File: config.mk
export PLATFORM = ihp-sg13g2
export DESIGN_NAME = memory_request_arbiter_flat
export DESIGN_NICKNAME = d
export VERILOG_FILES = /design/src/rtl/memory_request_arbiter_if.sv /design/src/rtl/memory_request_arbiter.sv /design/src/flat_wrapper.sv
export SDC_FILE = /design/constraint.sdc
export NUM_CORES = 1
export LEC_CHECK = 0
export BUFFER_PORTS_ARGS = -buffer_cell sg13g2_buf_2
export CAP_MARGIN = 20
export CORE_MARGIN = 20
export CORE_UTILIZATION = 43
export DETAILED_ROUTE_END_ITERATION = 12
export GPL_TIMING_DRIVEN = 0
export PLACE_DENSITY = 0.84
export SETUP_SLACK_MARGIN = 0.1
export SYNTH_ARGS = -nofsm -noshare
export SYNTH_HDL_FRONTEND = slang
export SYNTH_SLANG_ARGS = --single-unit
File: constraint.sdc
create_clock -name clock -period 1.5 [get_ports clock]
set_clock_uncertainty 0.2 [all_clocks]
set_input_delay 0.075 -clock clock [delete_from_list [all_inputs] [get_ports clock]]
set_output_delay 0.075 -clock clock [all_outputs]
set_load 0.01 [all_outputs]
File: src/rtl/memory_request_arbiter_if.sv
// ----------------------------------------------------------------------------
// memory_request_arbiter_if
//   Bundles the requester-side and memory-manager-side signals of the pixel
//   port arbiter.
//   Modports:
//     slave  : the arbiter itself (samples requests and completions, drives
//              grants, done strobes, read data and the manager request lines)
//     master : the environment (requesters plus framebuffer memory manager)
//   Requester i occupies req_x[9i+8:9i], req_y[8i+7:8i], req_wdata[8i+7:8i].
// ----------------------------------------------------------------------------
interface memory_request_arbiter_if #(
  parameter int NUM_REQ = 3,
  parameter int IDW     = 3
);
  // requester side
  logic [NUM_REQ-1:0]   req_read;
  logic [NUM_REQ-1:0]   req_write;
  logic [NUM_REQ*9-1:0] req_x;
  logic [NUM_REQ*8-1:0] req_y;
  logic [NUM_REQ*8-1:0] req_wdata;
  logic [NUM_REQ-1:0]   req_done;
  logic [7:0]           rdata;
  logic [IDW-1:0]       grant_id;
  logic                 busy;
  // memory manager side
  logic [8:0]           mem_x;
  logic [7:0]           mem_y;
  logic                 mem_read_request;
  logic                 mem_write_request;
  logic [7:0]           mem_write_data;
  logic [7:0]           mem_read_data;
  logic                 mem_read_complete;
  logic                 mem_write_complete;

  modport slave (
    input  req_read, req_write, req_x, req_y, req_wdata,
    input  mem_read_data, mem_read_complete, mem_write_complete,
    output req_done, rdata, grant_id, busy,
    output mem_x, mem_y, mem_read_request, mem_write_request, mem_write_data
  );

  modport master (
    output req_read, req_write, req_x, req_y, req_wdata,
    output mem_read_data, mem_read_complete, mem_write_complete,
    input  req_done, rdata, grant_id, busy,
    input  mem_x, mem_y, mem_read_request, mem_write_request, mem_write_data
  );
endinterface

File: src/rtl/memory_request_arbiter.sv
// ----------------------------------------------------------------------------
// memory_request_arbiter
//   Shares the single pixel read/write port of the framebuffer memory manager
//   among NUM_REQ requesters. Round-robin choice, one downstream transaction
//   at a time, one-cycle req_done strobe (plus rdata for reads) on completion.
//   Ports:
//     clock : system clock, posedge
//     reset : synchronous, active-high
//     bus   : memory_request_arbiter_if.slave (requests, grants, manager port)
//   Optional build macro:
//     ARB_PRIORITY0_EN : requester 0 gets strict priority; the rest rotate
//                        among 1..NUM_REQ-1 and requester-0 grants leave the
//                        rotation pointer untouched.
// ----------------------------------------------------------------------------
module memory_request_arbiter #(
  parameter int NUM_REQ = 3,
  parameter int IDW     = 3
) (
  input logic                     clock,
  input logic                     reset,
  memory_request_arbiter_if.slave bus
);

  typedef enum logic [1:0] {IDLE, ISSUE, DONE} state_t;

  state_t             state_q, state_d;
  logic [IDW-1:0]     ptr_q, ptr_d;
  logic [IDW-1:0]     grant_q, grant_d;
  logic [8:0]         mem_x_q, mem_x_d;
  logic [7:0]         mem_y_q, mem_y_d;
  logic [7:0]         wdata_q, wdata_d;
  logic               rd_req_q, rd_req_d;
  logic               wr_req_q, wr_req_d;
  logic               busy_q, busy_d;
  logic [NUM_REQ-1:0] done_q, done_d;
  logic [7:0]         rdata_q, rdata_d;

  logic [NUM_REQ-1:0] pending;
  logic [NUM_REQ-1:0] rr_pending;
  logic               pick_valid;
  logic [IDW-1:0]     pick;

  assign pending = bus.req_read | bus.req_write;

`ifdef ARB_PRIORITY0_EN
  // Requester 0 is served by the priority override, not by the rotation.
  assign rr_pending = pending & {{(NUM_REQ-1){1'b1}}, 1'b0};
`else
  assign rr_pending = pending;
`endif

  // First pending requester at or above the pointer, wrapping around.
  always_comb begin
    int idx;
    // NOTE: every variable written here gets a default first; a path that
    // skips an assignment would otherwise infer a latch.
    idx        = 0;
    pick_valid = 1'b0;
    pick       = '0;
    for (int k = 0; k < NUM_REQ; k++) begin
      idx = int'(ptr_q) + k;
      if (idx >= NUM_REQ) idx = idx - NUM_REQ;
      if (!pick_valid && rr_pending[idx]) begin
        pick_valid = 1'b1;
        pick       = IDW'(idx);
      end
    end
`ifdef ARB_PRIORITY0_EN
    if (pending[0]) begin
      pick_valid = 1'b1;
      pick       = '0;
    end
`endif
  end

  // Next-state and registered-output logic.
  always_comb begin
    int p;
    p        = int'(pick);
    state_d  = state_q;
    ptr_d    = ptr_q;
    grant_d  = grant_q;
    mem_x_d  = mem_x_q;
    mem_y_d  = mem_y_q;
    wdata_d  = wdata_q;
    rd_req_d = rd_req_q;
    wr_req_d = wr_req_q;
    busy_d   = busy_q;
    rdata_d  = rdata_q;
    done_d   = '0;

    unique case (state_q)
      IDLE: begin
        if (pick_valid) begin
          grant_d  = pick;
          mem_x_d  = bus.req_x[9*p +: 9];
          mem_y_d  = bus.req_y[8*p +: 8];
          wdata_d  = bus.req_wdata[8*p +: 8];
          // A write takes precedence over a simultaneous read.
          wr_req_d = bus.req_write[p];
          rd_req_d = ~bus.req_write[p];
          busy_d   = 1'b1;
          state_d  = ISSUE;
        end
      end

      ISSUE: begin
        // Exactly one of rd_req_q/wr_req_q is high here; a completion of the
        // other type is not ours and is ignored.
        if ((wr_req_q && bus.mem_write_complete) ||
            (rd_req_q && bus.mem_read_complete)) begin
          if (rd_req_q) rdata_d = bus.mem_read_data;
          rd_req_d         = 1'b0;
          wr_req_d         = 1'b0;
          done_d[grant_q]  = 1'b1;
`ifdef ARB_PRIORITY0_EN
          if (grant_q != '0)
`endif
          begin
            if (grant_q == IDW'(NUM_REQ-1)) ptr_d = '0;
            else                            ptr_d = grant_q + 1'b1;
          end
          state_d = DONE;
        end
      end

      DONE: begin
        busy_d  = 1'b0;
        state_d = IDLE;
      end

      default: state_d = IDLE;
    endcase
  end

  // NOTE: sequential state uses non-blocking assignments so every register
  // samples the pre-edge values, independent of statement order.
  always_ff @(posedge clock) begin
    if (reset) begin
      state_q  <= IDLE;
      ptr_q    <= '0;
      grant_q  <= '0;
      mem_x_q  <= '0;
      mem_y_q  <= '0;
      wdata_q  <= '0;
      rd_req_q <= 1'b0;
      wr_req_q <= 1'b0;
      busy_q   <= 1'b0;
      done_q   <= '0;
      rdata_q  <= '0;
    end else begin
      state_q  <= state_d;
      ptr_q    <= ptr_d;
      grant_q  <= grant_d;
      mem_x_q  <= mem_x_d;
      mem_y_q  <= mem_y_d;
      wdata_q  <= wdata_d;
      rd_req_q <= rd_req_d;
      wr_req_q <= wr_req_d;
      busy_q   <= busy_d;
      done_q   <= done_d;
      rdata_q  <= rdata_d;
    end
  end

  assign bus.req_done          = done_q;
  assign bus.rdata             = rdata_q;
  assign bus.grant_id          = grant_q;
  assign bus.busy              = busy_q;
  assign bus.mem_x             = mem_x_q;
  assign bus.mem_y             = mem_y_q;
  assign bus.mem_read_request  = rd_req_q;
  assign bus.mem_write_request = wr_req_q;
  assign bus.mem_write_data    = wdata_q;

endmodule

File: src/flat_wrapper.sv
// flat-port wrapper written by rule: the top's interface ports become plain ports
module memory_request_arbiter_flat 
#(
  parameter int NUM_REQ = 3,
  parameter int IDW     = 3
)
  (clock, reset, bus_req_read, bus_req_write, bus_req_x, bus_req_y, bus_req_wdata, bus_mem_read_data, bus_mem_read_complete, bus_mem_write_complete, bus_req_done, bus_rdata, bus_grant_id, bus_busy, bus_mem_x, bus_mem_y, bus_mem_read_request, bus_mem_write_request, bus_mem_write_data);
  memory_request_arbiter_if #(.NUM_REQ(NUM_REQ), .IDW(IDW)) bus_i ();
  input logic clock;
  input logic reset;
  input wire logic [$bits(bus_i.req_read)-1:0] bus_req_read;
  input wire logic [$bits(bus_i.req_write)-1:0] bus_req_write;
  input wire logic [$bits(bus_i.req_x)-1:0] bus_req_x;
  input wire logic [$bits(bus_i.req_y)-1:0] bus_req_y;
  input wire logic [$bits(bus_i.req_wdata)-1:0] bus_req_wdata;
  input wire logic [$bits(bus_i.mem_read_data)-1:0] bus_mem_read_data;
  input wire logic [$bits(bus_i.mem_read_complete)-1:0] bus_mem_read_complete;
  input wire logic [$bits(bus_i.mem_write_complete)-1:0] bus_mem_write_complete;
  output wire logic [$bits(bus_i.req_done)-1:0] bus_req_done;
  output wire logic [$bits(bus_i.rdata)-1:0] bus_rdata;
  output wire logic [$bits(bus_i.grant_id)-1:0] bus_grant_id;
  output wire logic [$bits(bus_i.busy)-1:0] bus_busy;
  output wire logic [$bits(bus_i.mem_x)-1:0] bus_mem_x;
  output wire logic [$bits(bus_i.mem_y)-1:0] bus_mem_y;
  output wire logic [$bits(bus_i.mem_read_request)-1:0] bus_mem_read_request;
  output wire logic [$bits(bus_i.mem_write_request)-1:0] bus_mem_write_request;
  output wire logic [$bits(bus_i.mem_write_data)-1:0] bus_mem_write_data;
  assign bus_i.req_read = bus_req_read;
  assign bus_i.req_write = bus_req_write;
  assign bus_i.req_x = bus_req_x;
  assign bus_i.req_y = bus_req_y;
  assign bus_i.req_wdata = bus_req_wdata;
  assign bus_i.mem_read_data = bus_mem_read_data;
  assign bus_i.mem_read_complete = bus_mem_read_complete;
  assign bus_i.mem_write_complete = bus_mem_write_complete;
  assign bus_req_done = bus_i.req_done;
  assign bus_rdata = bus_i.rdata;
  assign bus_grant_id = bus_i.grant_id;
  assign bus_busy = bus_i.busy;
  assign bus_mem_x = bus_i.mem_x;
  assign bus_mem_y = bus_i.mem_y;
  assign bus_mem_read_request = bus_i.mem_read_request;
  assign bus_mem_write_request = bus_i.mem_write_request;
  assign bus_mem_write_data = bus_i.mem_write_data;
  memory_request_arbiter #(.NUM_REQ(NUM_REQ), .IDW(IDW)) u_core (.clock(clock), .reset(reset), .bus(bus_i));
endmodule
=== Yosys cells after proc, flatten, opt, wreduce, memory -nomap -nowiden ===
Cells that the tools add are included.

* Word-level logic and storage cells: 90
* Output and inout bits: 42
* Bits in registers: 47
* Bits of input ports: 93

* Add/subtract/negate cells: 6
* $mul: 1
* Reductions and logical operators: 18
* Bitwise logic cells: 4
* Eq/ne operators: 5
* Order comparisons: 9
* Mux-type cells: 33
* Shift-type cells: 3

{| class="wikitable"
|+ Operator list
! operator !! count
|-
| 32-bit by 4-bit less-than comparator with 1-bit output, second input constant || 3
|-
| 32-bit 2-to-1 mux || 3
|-
| 32-bit by 3-bit greater-or-equal comparator with 1-bit output, second input constant || 2
|-
| 32-bit by 3-bit subtractor with 32-bit output, second input constant || 2
|-
| 24-bit by 7-bit indexed part select with 8-bit output || 2
|-
| 27-bit by 32-bit indexed part select with 9-bit output || 1
|-
| 1-bit 2-to-1 mux || 15
|-
| 3-bit 2-to-1 mux || 4
|-
| 1-bit binary-select mux with 2-bit select || 4
|-
| 2-bit AND reduction || 4
|-
| 4-bit by 3-bit multiplier with 7-bit output, first input constant || 1
|-
| 3-bit less-than comparator, second input constant || 2
|-
| 1-bit one-hot mux with 2 select lines || 3
|-
| 3-bit AND reduction || 2
|-
| 1-bit logical AND || 5
|-
| 3-bit by 1-bit adder with 4-bit output, second input constant || 1
|-
| 3-bit by 2-bit adder with 4-bit output, second input constant || 1
|-
| 2-bit 2-to-1 mux || 2
|-
| 2-bit by 1-bit inequality test with 1-bit output, second input constant || 2
|-
| 2-bit one-hot mux with 2 select lines || 1
|-
| 2-bit nonzero test || 2
|-
| 3-bit by 2-bit subtractor with 4-bit output, second input constant || 1
|-
| 3-bit by 1-bit adder with 3-bit output, second input constant || 1
|-
| 3-bit by 2-bit == test with 1-bit output, second input constant || 1
|-
| 11 further kinds || 14
|}

=== Logic depth before layout (Yosys ltp) ===
Gate-level depths: netlist of the first run.

* Depth in word-level cells: 17
* Gate-level depth with buffers: 9
* Depth with buffers taken out: 6

=== Worst setup path after synthesis of the first run ===
No wires, ideal clock.

* Path kind: reg2reg
* Start: register u_core.ptr_q[1]
* End: register u_core.grant_q[2] (netlist: u_core.bus.grant_id[2])
* Cell stages (with the launch flop): 9
* Setup time: 0.122 ns
* Data required time: 1.178 ns
* Arrival: 1.192 ns
* Period minus slack after synthesis: 1.514 ns
* Slack: -0.014 ns
* Buffers on the path: 2
* Cell sequence: dfrbpq_1 > buf_16 > inv_8 > mux2_1 > a221oi_1 > nor2b_2 > buf_8 > mux2_1 > nor2_1

* Cells in the longest elaborated chain, start to end: 13

{| class="wikitable"
|+ RTL lines
! element !! RTL line !! source
|-
| from (decl) || memory_request_arbiter.sv:27 || <nowiki>logic [IDW-1:0] ptr_q, ptr_d;</nowiki>
|-
| from (signal assigned) || memory_request_arbiter.sv:153 || <nowiki>ptr_q <= ptr_d;</nowiki>
|-
| parallel branches: the longest is 13 deep, another holds 32-bit by 3-bit subtractor with 32-bit output || - ||
|-
| to (signal assigned) || memory_request_arbiter.sv:154 || <nowiki>grant_q <= grant_d;</nowiki>
|-
| to (decl) || memory_request_arbiter.sv:28 || <nowiki>logic [IDW-1:0] grant_q, grant_d;</nowiki>
|}

Parallel ways; which one is timed is not known. The select of a mux whose other input is x is not followed.
A chain may end at the register's enable or synchronous reset.

=== Final worst setup path of the first run ===
* Start: register u_core.ptr_q[1]
* End: register u_core.mem_y_q[1] (netlist: u_core.bus.mem_y[1])

* Cells in the longest elaborated chain, start to end: 13

{| class="wikitable"
|+ RTL lines
! element !! RTL line !! source
|-
| parallel branches: the longest is 13 deep, another holds 32-bit by 3-bit subtractor with 32-bit output || - ||
|-
| to (signal assigned) || memory_request_arbiter.sv:156 || <nowiki>mem_y_q <= mem_y_d;</nowiki>
|-
| to (decl) || memory_request_arbiter.sv:30 || <nowiki>logic [7:0] mem_y_q, mem_y_d;</nowiki>
|}

Parallel ways; which one is timed is not known. The select of a mux whose other input is x is not followed.

==> results of run 1 <==
through the flow:
step,utilization (%),setup slack (ns),cells,hold slack [ns]
final,80.8,-0.203,641,0.0429
after floorplan,-,0.0124,356,-0.0157
after global placement,58.7,-0.103,489,0.0513
after detailed placement,60.2,-0.885,512,0.0553
after CTS,77.6,-0.220,628,-0.0564
after global routing,80.8,-0.247,641,0.0544
layout by cell type, fill, tap and decap left out, types with 2 or more instances in the layout:
| cell | instances |
|---|---|
| buf_2 | 141 |
| dlygate4sd3_1 | 86 |
| nand3_1 | 59 |
| tiehi | 47 |
| dfrbpq_1 | 46 |
| buf_1 | 41 |
| mux2_1 | 27 |
| nand3b_1 | 26 |
| nand2_2 | 26 |
| buf_16 | 19 |
| nand2_1 | 18 |
| a21oi_1 | 17 |
| nor2_1 | 12 |
| buf_4 | 12 |
| buf_8 | 10 |
| nor3_1 | 8 |
| inv_1 | 6 |
| o21ai_1 | 6 |
| or2_1 | 4 |
| and2_1 | 4 |
| nor2b_1 | 3 |
| or3_1 | 3 |
| a221oi_1 | 2 |
| nor2b_2 | 2 |
| or4_1 | 2 |
| a22oi_1 | 2 |
| nor3_2 | 2 |
| a21oi_2 | 2 |
final cells by class:
class / instances / area share [%]
Clock inverter: 1 / 0.0574
Sequential cell: 47 / 24.3
Clock buffer: 15 / 1.84
Inverter: 6 / 0.478
Tie cell: 47 / 3.60
Multi-Input combinational cell: 231 / 26.7
Buffer: 25 / 5.97
Timing Repair Buffer: 269 / 37.1
power by group:
group          switching [mW]  total, mW  internal [mW]
combinational           0.394       1.00          0.609
sequential             0.0424       1.88           1.84
clock                   0.297      0.565          0.268
state kept, by name, summed over array words and instances (netlist names):
name / flops
u_core.bus.mem_x: 9
u_core.bus.mem_write_data: 8
u_core.bus.mem_y: 8
u_core.bus.rdata: 8
u_core.bus.grant_id: 3
u_core.bus.req_done: 3
u_core.ptr_q: 3
u_core.state_q: 2
u_core.bus.busy: 1
u_core.bus.mem_read_request: 1
u_core.bus.mem_write_request: 1
routing by layer:
layer / share of wire, % / vias to the layer above / wire length, um
Metal5: 0.23 / - / 43
Metal4: 10 / 5 / 1920
Metal3: 38 / 209 / 7070
Metal2: 51 / 1668 / 9500
Metal1: - / 1738 / -
worst register-to-register path, stage delays in order (launching register included):
cell and delay (ns):
dfrbpq_2 0.20, buf_16 0.08, buf_16 0.07, inv_8 0.02, mux2_1 0.15, a221oi_1 0.20
buf_1 0.12, nor2b_2 0.12, buf_8 0.09, buf_16 0.07, buf_16 0.07, buf_16 0.07
nand3_1 0.09, nand3_1 0.05
worst max path at each step:
stage	start	endpoint	slack, ns	depth (start not counted)
after CTS	u_core.ptr_q[1]	u_core.bus.mem_x[8]	-0.22	12
after detailed placement	u_core.ptr_q[1]	u_core.bus.mem_x[8]	-0.89	12
after floorplan	u_core.ptr_q[1]	u_core.bus.grant_id[2]	0.01	8
after global placement	u_core.ptr_q[1]	u_core.bus.grant_id[2]	-0.10	8
final	u_core.ptr_q[1]	u_core.bus.mem_y[1]	-0.20	13
after global routing	u_core.ptr_q[2]	u_core.bus.mem_x[4]	-0.25	12
timing repair:
action | CTS | global route
hold buffers | 84 | 2
setup buffers | 16 | 11
endpoints found under the setup margin | 32 | 39
resized for setup | 50 | 19
hold endpoints to repair | 39 | 1
pin swaps | 13 | 26
cell families (layout without fill, tap and decap cells):
kind of cell	count (synthesis)	in the layout	synth area share, %
AND/OR/NAND/NOR	174	174	31.9
flip-flops	47	47	43.2
buffers and inverters	31	316	9.91
AO/OA/AOI/OAI	29	29	5.31
multiplexers	27	27	9.20
other	1	47	0.136
XOR/XNOR	1	1	0.272
==> impl_results.md, run 1 <==
- Post-synthesis sequential area ratio: 43.2%
- Top cells by count, synth: nand3_1, dfrbpq_1, mux2_1
- Tap Count: 0
- Ranking of synthesized cells by area: dfrbpq_1, nand3_1, mux2_1
- Setup ws final: -0.203 ns
- Crit start category: flip-flop
- Critical Path, Cell by Cell: buf_16, buf_16, inv_8, mux2_1, a221oi_1, buf_1, nor2b_2, buf_8, buf_16, buf_16, buf_16, nand3_1, nand3_1
- Routed vias/inst: 5.65
- Via Count: 3620
- Total gr overflow: 0
- Top cell by count, worst path: buf_16
- Design area: 0.00948 mm^2
- H-tree depth reported by CTS: 3
- Drt wl/cell: 28.9 um
- Dominant delay contributor by cell family on the critical path: buffers and inverters
- VDD IR max: 5780 uV
- DIE AREA: 0.0229 mm^2
- Fmax: 0.587 GHz
- Global Route Metal3 Usage: 14.3%
- Final HPWL DP: 11500 um
- Final Hold Fails: 0
- Buffers on Ports: 133
- TritonCTS clock tree: done
- Outcome: finished with violations
- WS Path Type: reg2reg
- Pre-antenna DRT Iters: 4
- Mean post-synth cell area: 17.2 um^2
- GPL Wtd Cong: 0.596
- Final setup vio count: 30
- Actual slew at the worst max-slew pin: 0.267 ns
- Worst skew pair latency: 0.23 ns
- Die width: 151 um
- CTS buffer count: 9
- LEAKAGE: 253 nW
- Hold Path Depth: 4
- Initial Util: 45.4%
- Min Tclk post-route: 1.70 ns
- Synth-to-Final Area Change: 78.0%
- FF+latch area: 0.00230 mm^2
- Initial antenna violation count: 0
- Max Slew Vio Count: 0
- CP arrival: 1.62 ns
- Synth warnings: 1
- Critical Path End Type: flip-flop
- Top-count cell post-synth: nand3_1
- Period utilization: 114%
- FF-to-FF setup slack: -0.20 ns
- Min-delay src: reset
- Number of fillers in the final layout: 420
- Critical R2R Launch: u_core.ptr_q[1]
- Post-DRT Antenna Nets: 0
- Critical path buffers and inverters: 8
- Drt initial violations: 328
- Reg-to-reg critical path endpoint: u_core.bus.mem_y[1]
- # IOs: 135
- Post-Syn Area: 0.00533 mm^2
- Core Rows: 28
- Global-route Metal2 utilization: 28.4%
- Critical path's slowest cell: dfrbpq_2
- GRT busiest layer: Metal2
- Largest net degree at the start of global routing: 9
- Yosys reg bits: 47
- Routed WL: 18500 um
- Residual DRC count: 0
- Ant diodes: 0
- GRT Metal4 Usage: 1.68%
- Pwr dens: 364 mW/mm^2
- Post-Synthesis Cells: 310
- Clock-pin slew on the worst setup and hold paths: 0.05 ns
- Area leader, netlist: dfrbpq_1
- Clk root buf: buf_4
- RSZ-0062 raised after global routing: true
- Area after DPL: 0.00706 mm^2
- Ys flop type: dfrbpq_1
- Req. time, crit path: 1.42 ns
- Overall global routing resource usage: 10.6%
- TNS Setup: -5.05 ns
- Slew margin rel.: 89.4%
- Max-fanout violation count: 0
- Nets: 729
- Max-cap viol count: 0
- Core area: 0.0117 mm^2
- Global-route wire length before repair: 26900 um
- Share of the synthesized area in the top cell type: 43.2%
- CP max FO: 8
- Tot Pwr: 3.45 mW
- Clk buf depth: 2
- Hold Crit Class: in2reg
- CTS Sinks: 47
- Max stage delay on crit path: 0.20 ns
- Die span in y: 151 um
- Synth cell types: 33
- Hold Path End: u_core.state_q[0]
- Fraction of layout cells with a size suffix above 1: 34.2%
- Area of the multi-input gates: 0.00253 mm^2
- Vias in the first global route: 3662
- Failing checks: setup timing
- Worst r2r path cells: 13
Note: power is estimated with default switching activity, not from simulation.
==> inputs of run 2 (changes only) <==
ABC_AREA = 1   (was not set)
CORE_ASPECT_RATIO = 0.5   (was not set)
PLACE_DENSITY = 0.83   (was 0.84)
==> run 2 against run 1 <==
  * The flow still finishes with violations (setup timing)
  * Global-route usage increased by 1.5 points
  * Total power increased by 72%
  * Critical path depth increased by 5
  * Via count increased by 41%
  * Critical path type unchanged
  * Critical endpoint is now u_core.bus.mem_y[5]
  * Largest cell class unchanged
  * Largest power group is now combinational cells
==> impl_results.md, run 2 <==
- Reg-to-reg critical path endpoint: u_core.bus.mem_y[5]
- Drt wl/cell: 36.0 um
- Via Count: 5091
- Final setup vio count: 32
- Area after DPL: 0.00748 mm^2
- CTS Sinks: 47
- Area leader, netlist: dfrbpq_1
- Max Slew Vio Count: 0
- Top cell by count, worst path: nand2_2
- Worst skew pair latency: 0.18 ns
- Clock-pin slew on the worst setup and hold paths: 0.03 ns
- Simple-gate share of the synthesized area: 41.6%
- Fraction of layout cells with a size suffix above 1: 41.5%
- Routed WL: 27600 um
- Share of the synthesized area in the top cell type: 40.5%
- Max FFs per register: 9
- Synth warnings: 1
- Crit. Startpoint: u_core.ptr_q[1]
- Crit start category: flip-flop
- Clk buf depth: 2
- Max-cap viol count: 0
- Post-synthesis compound-gate area fraction: 9.57%
- Routed vias/inst: 6.64
- Post-synthesis sequential area ratio: 40.5%
- Yosys reg bits: 47
- CP arrival: 2.06 ns
- Max-fanout violation count: 0
- Slew margin rel.: 88.2%
- FF-to-FF setup slack: -0.70 ns
- # IOs: 135
- RSZ-0062 raised after global routing: true
- Design area: 0.00992 mm^2
- Overall global routing resource usage: 12.0%
- Worst path depth: 18
- Final HPWL DP: 12800 um
- Ys flop type: dfrbpq_1
- Critical Path End Type: flip-flop
- Total gr overflow: 0
- Post-Syn Area: 0.00569 mm^2
- VDD IR max: 10500 uV
- Most common library cell in the layout ignoring fill and taps: buf_2
- Residual DRC count: 0
- Ant diodes: 0
- Outcome: finished with violations
- Min Tclk post-route: 2.20 ns
- H-tree depth reported by CTS: 3
- Clk root buf: buf_8
- CP max FO: 8
- GPL Wtd Cong: 0.535
- Nets: 855
- Pre-antenna DRT Iters: 4
- Mean post-synth cell area: 12.6 um^2
- Initial Util: 46.4%
- Initial antenna violation count: 0
- Post-Synthesis Cells: 450
- Die span in y: 121 um
- Vias in the first global route: 4405
- Final Hold Slack: 0.0203 ns
- Pwr dens: 600 mW/mm^2
- Largest net degree at the start of global routing: 9
- DIE AREA: 0.0246 mm^2
- LEAKAGE: 273 nW
- Failing checks: setup timing
- Core area: 0.0123 mm^2
- Actual slew at the worst max-slew pin: 0.296 ns
- Dominant delay contributor by cell family on the critical path: simple AND/OR/NAND/NOR gates
- Req. time, crit path: 1.36 ns
- Critical Path, Cell by Cell: buf_1, buf_1, nand2_2, nor2b_1, a21oi_1, nand2_2, nor3_2, nor2b_2, buf_1, nand2_2, nor2_2, buf_8, buf_16, nand2b_2, nand2_2, nor2_2, nor2b_2, nor2_2
- Final Hold Fails: 0
- Core Rows: 20
- Largest family of logic cells by synthesized area: simple AND/OR/NAND/NOR gates
- Fmax: 0.454 GHz
- Min-delay src: bus_req_wdata[14]
- Period utilization: 147%
- Critical path's slowest cell: dfrbpq_2
- Post-DRT Antenna Nets: 0
- Max stage delay on crit path: 0.23 ns
- Buffers on Ports: 133
- Top-count cell post-synth: nand2_1
- Hold Crit Class: in2reg
- Most frequent cells in the layout: buf_2, buf_1, nand2_1
- Synth-to-Final Area Change: 74.4%
- Setup ws final: -0.702 ns
- Top cells by count, synth: nand2_1, nor2_1, dfrbpq_1
- Global-route wire length before repair: 33000 um
- CTS buffer count: 9
- TritonCTS clock tree: done
- Drt initial violations: 638
- Critical Path End: u_core.bus.mem_y[5]
- Multiplexer share of the synthesized area: 0%
- Xor/xnor share of the synthesized area: 0.766%
- Critical path buffers and inverters: 5
- Synth cell types: 26
- Number of fillers in the final layout: 370
- Tap Count: 0
- WS Path Type: reg2reg
- Die width: 203 um
- Ranking of synthesized cells by area: dfrbpq_1, nand2_1, nor2_1
- Critical R2R Launch: u_core.ptr_q[1]
- Worst r2r path cells: 18
-- run 2: how the worst min path moves through the flow --
| stage | slack, ns | depth (start not counted) | end |
|---|---|---|---|
| after floorplan | 0.01 | 2 | u_core.bus.rdata[5] |
| after global placement | 0.07 | 2 | u_core.bus.rdata[5] |
| after detailed placement | 0.08 | 2 | u_core.bus.rdata[7] |
| after CTS | 0.0005 | 2 | u_core.state_q[1] |
| after global routing | 0.03 | 6 | u_core.bus.mem_write_data[6] |
| final | 0.02 | 6 | u_core.bus.mem_write_data[6] |
-- run 2: final cells by class --
cell class              count  area [um^2]  share of cell area (%)
plain buffers              23          443                    4.46
tie cells                  47          341                    3.44
multi-input cells         344         3330                    33.5
repair buffers            255         3030                    30.5
flip-flops and latches     47         2310                    23.3
clock inverters             1         5.44                  0.0549
clock buffers              15          256                    2.58
inverters                  35          209                    2.10
-- run 2: timing repair --
action / in CTS / in global routing
gates resized for setup: 107 / 80
setup buffers: 38 / 30
hold endpoints to repair: 16 / 1
endpoints found under the setup margin: 40 / 36
hold buffers: 30 / 1
pin swaps: 16 / 53
-- run 2: metal layers --
layer   track usage, %  routed length, um  share of wire [%]
Metal5          0.0140                183               0.66
Metal4            2.15               5490                 20
Metal3            15.2               9740                 35
Metal2            33.9              12200                 44
-- run 2: power breakdown --
group | switching, mW | internal, mW
clock network | 0.385 | 0.489
logic | 1.51 | 1.42
registers | 0.126 | 2.02
-- run 2: logic make-up after synthesis --
kind of cell / count (synthesis)
other: 1
buffers and inverters: 58
xor gates and xnor gates: 3
DFF: 47
and+or+nand+nor: 281
AOI/OAI and AO/OA: 60
-- run 2: tightest hold or removal path: stages --
cell      delay (ns)
buf_2           0.06
nand2b_1        0.07
nand3_1         0.05
nor2_1          0.03
nor2b_1         0.05
nor2_1          0.03
-- run 2: through the flow --
step / setup WS (ns) / util [%] / TNS, ns / std cells / total power [mW]
finish: -0.702 / 80.9 / -19.06 / 767 / 5.95
global route: -0.765 / 80.9 / -21.73 / 767 / 6.11
CTS: -0.401 / 75.4 / -10.75 / 736 / 5.18
detailed placement: -0.869 / 61.0 / -22.06 / 652 / 3.73
global placement: -0.469 / 59.6 / -12.11 / 629 / 3.63
floorplan: -0.159 / - / -3.20 / 496 / 3.16
==> inputs of run 3 (changes only) <==
CELL_PAD_IN_SITES_DETAIL_PLACEMENT = 0   (was not set)
CELL_PAD_IN_SITES_GLOBAL_PLACEMENT = 1   (was not set)
CORE_UTILIZATION = 34   (was 43)
PLACE_DENSITY = 0.88   (was 0.83)
==> run 3 against run 2 <==
  * The flow still finishes with violations (setup timing)
  * Final cell count rose by 0.65%
  * Critical endpoint is now u_core.bus.busy
  * Combinational power fell by 23%
  * Largest cell class unchanged
  * Utilization fell by 22 points
  * Critical path type unchanged
==> impl_results.md, run 3 (synthesized netlist as in run 2, its figures left out) <==
- VDD IR max: 11400 uV
- Overall global routing resource usage: 8.17%
- Die width: 223 um
- Critical Path End Type: flip-flop
- Residual DRC count: 0
- Fraction of layout cells with a size suffix above 1: 33.5%
- Period utilization: 149%
- Switching Share: 29.3%
- Initial antenna violation count: 0
- Core Rows: 23
- Actual slew at the worst max-slew pin: 0.228 ns
- Design area: 0.00940 mm^2
- Area after DPL: 0.00748 mm^2
- Req. time, crit path: 1.36 ns
- TritonCTS clock tree: done
- RSZ-0062 raised after global routing: true
- Drt wl/cell: 24.0 um
- Setup ws final: -0.735 ns
- Max stage delay on crit path: 0.22 ns
- Max FFs per register: 9
- Critical Path, Cell by Cell: nor2_2, xnor2_1, nand2_1, nand2b_1, nor2_2, nor2_2, nand2b_1, buf_1, buf_1, buf_1, buf_2, buf_2, buf_1, buf_1, buf_1, buf_1, buf_1, buf_1, buf_1, o21ai_1, nand2_1, a21oi_2
- CTS Sinks: 47
- Final HPWL DP: 13100 um
- Via Count: 3922
- GPL Wtd Cong: 0.498
- Buffers on Ports: 133
- Most common library cell in the layout ignoring fill and taps: buf_2
- Final Hold Fails: 0
- Combinational share of power: 43.5%
- # IOs: 135
- Nets: 860
- Synth-to-Final Area Change: 65.3%
- Post-DRT Antenna Nets: 0
- Clk root buf: buf_8
- Worst skew pair latency: 0.18 ns
- Routed WL: 18500 um
- Routed length on Metal2: 10700 um
- Critical path buffers and inverters: 12
- Core area: 0.0159 mm^2
- Critical path's slowest cell: dfrbpq_2
- Pwr dens: 555 mW/mm^2
- Clock-pin slew on the worst setup and hold paths: 0.03 ns
- WS Path Type: reg2reg
- Power share of the clock group: 16.1%
- Outcome: finished with violations
- H-tree depth reported by CTS: 3
- Max Slew Vio Count: 0
- Max-cap viol count: 0
- Pre-antenna DRT Iters: 4
- CP max FO: 6
- Internal power: 3.69 mW
- Vias in the first global route: 3866
- Tap Count: 0
- Global-route wire length before repair: 26900 um
- CTS buffer count: 9
- Largest net degree at the start of global routing: 9
- Flop pwr share: 40.4%
- Hold Crit Class: in2reg
- Most frequent cells in the layout: buf_2, nand2_1, buf_1
- DR WL Metal4: 1350 um
- Top cell by count, worst path: buf_1
- CP arrival: 2.09 ns
- Drt initial violations: 260
- Total gr overflow: 0
- Initial Util: 35.9%
- Failing checks: setup timing
- Number of fillers in the final layout: 859
- Final setup vio count: 32
- Fmax: 0.448 GHz
- DIE AREA: 0.0293 mm^2
- TNS Setup: -17.13 ns
- LEAKAGE: 481 nW
- Metal3 wire len: 6420 um
- Dominant delay contributor by cell family on the critical path: buffers and inverters
- Die span in y: 131 um
- Crit start category: flip-flop
- Slew margin rel.: 90.9%
- Net load switching power: 1.53 mW
- Routed vias/inst: 5.08
- Ant diodes: 0
- Max-fanout violation count: 0
- Clk buf depth: 2
- Min Tclk post-route: 2.23 ns
## run 3: changes by cell type in the layout (fill, tap and decap cells not counted), moves of 3 or more
cell / previous run / this run
a21oi_1: 27 / 31
a21oi_2: 15 / 11
buf_1: 64 / 75
buf_16: 14 / 3
buf_4: 11 / 7
buf_8: 27 / 33
inv_2: 0 / 3
nand2_1: 55 / 79
nand2_2: 43 / 19
nor2_1: 30 / 51
nor2_2: 32 / 11
nor2b_1: 16 / 20
nor2b_2: 9 / 5
## run 3: path summary, 6_finish.rpt
kind / from / endpoint / slack [ns] / depth (start not counted)
setup / recovery: u_core.ptr_q[2] / u_core.bus.busy / -0.73 / 22
hold / removal: bus_req_wdata[5] / u_core.bus.mem_write_data[5] / 0.01 / 6
setup reg to reg: u_core.ptr_q[2] / u_core.bus.busy / -0.73 / 22
hold reg to reg: u_core.bus.rdata[4] / u_core.bus.rdata[4] / 0.09 / 2
## run 3: metal layers
layer	GRT usage (%)	part of all wire [%]
Metal2	22.3	58
Metal3	11.1	35
Metal4	0.464	7.3
Metal5	0	0.0054
## run 3: per-stage QoR
stage	setup slack [ns]	std cells	util, %	power, mW	hold slack, ns
2_1_floorplan	-0.159	496	-	3.16	0.0113
3_3_place_gp	-0.491	629	46.1	3.66	0.0741
3_5_place_dp	-0.899	652	47.2	3.74	0.0798
4_1_cts	-0.535	743	56.8	5.01	0.00149
5_1_grt	-0.909	772	59.3	5.50	0.0204
6_report	-0.735	772	59.3	5.22	0.0132
## run 3: worst min-delay path: stages
cell	delay, ns
buf_2	0.06
nand2b_1	0.07
nand2_1	0.04
nor2_1	0.03
nor2b_1	0.05
nor2_1	0.03
## run 3: power by group through the flow
| stage | logic [mW] | clock network, mW | registers [mW] |
|---|---|---|---|
| 6_report | 2.27 | 0.840 | 2.11 |
| 5_1_grt | 2.47 | 0.906 | 2.13 |
| 4_1_cts | 2.04 | 0.866 | 2.11 |
| 3_5_place_dp | 1.62 | 0 | 2.12 |
| 3_3_place_gp | 1.54 | 0 | 2.12 |
| 2_1_floorplan | 1.00 | 0 | 2.15 |
## run 3: area by class of cell
type / instances / area [um^2] / area share, %
Clock inverter: 1 / 5.44 / 0.0579
Buffer: 23 / 367 / 3.90
Inverter: 35 / 201 / 2.14
Sequential cell: 47 / 2310 / 24.6
Tie cell: 47 / 341 / 3.63
Clock buffer: 15 / 256 / 2.72
Timing Repair Buffer: 260 / 2800 / 29.8
Multi-Input combinational cell: 344 / 3120 / 33.2
## run 3: timing repair
item                       in CTS  in global routing
setup buffers                  43                 29
hold buffers                   32                  0
resized for setup              77                 33
pin swaps                      20                 19
setup endpoints to repair      40                 42
hold endpoints to repair       17                  0
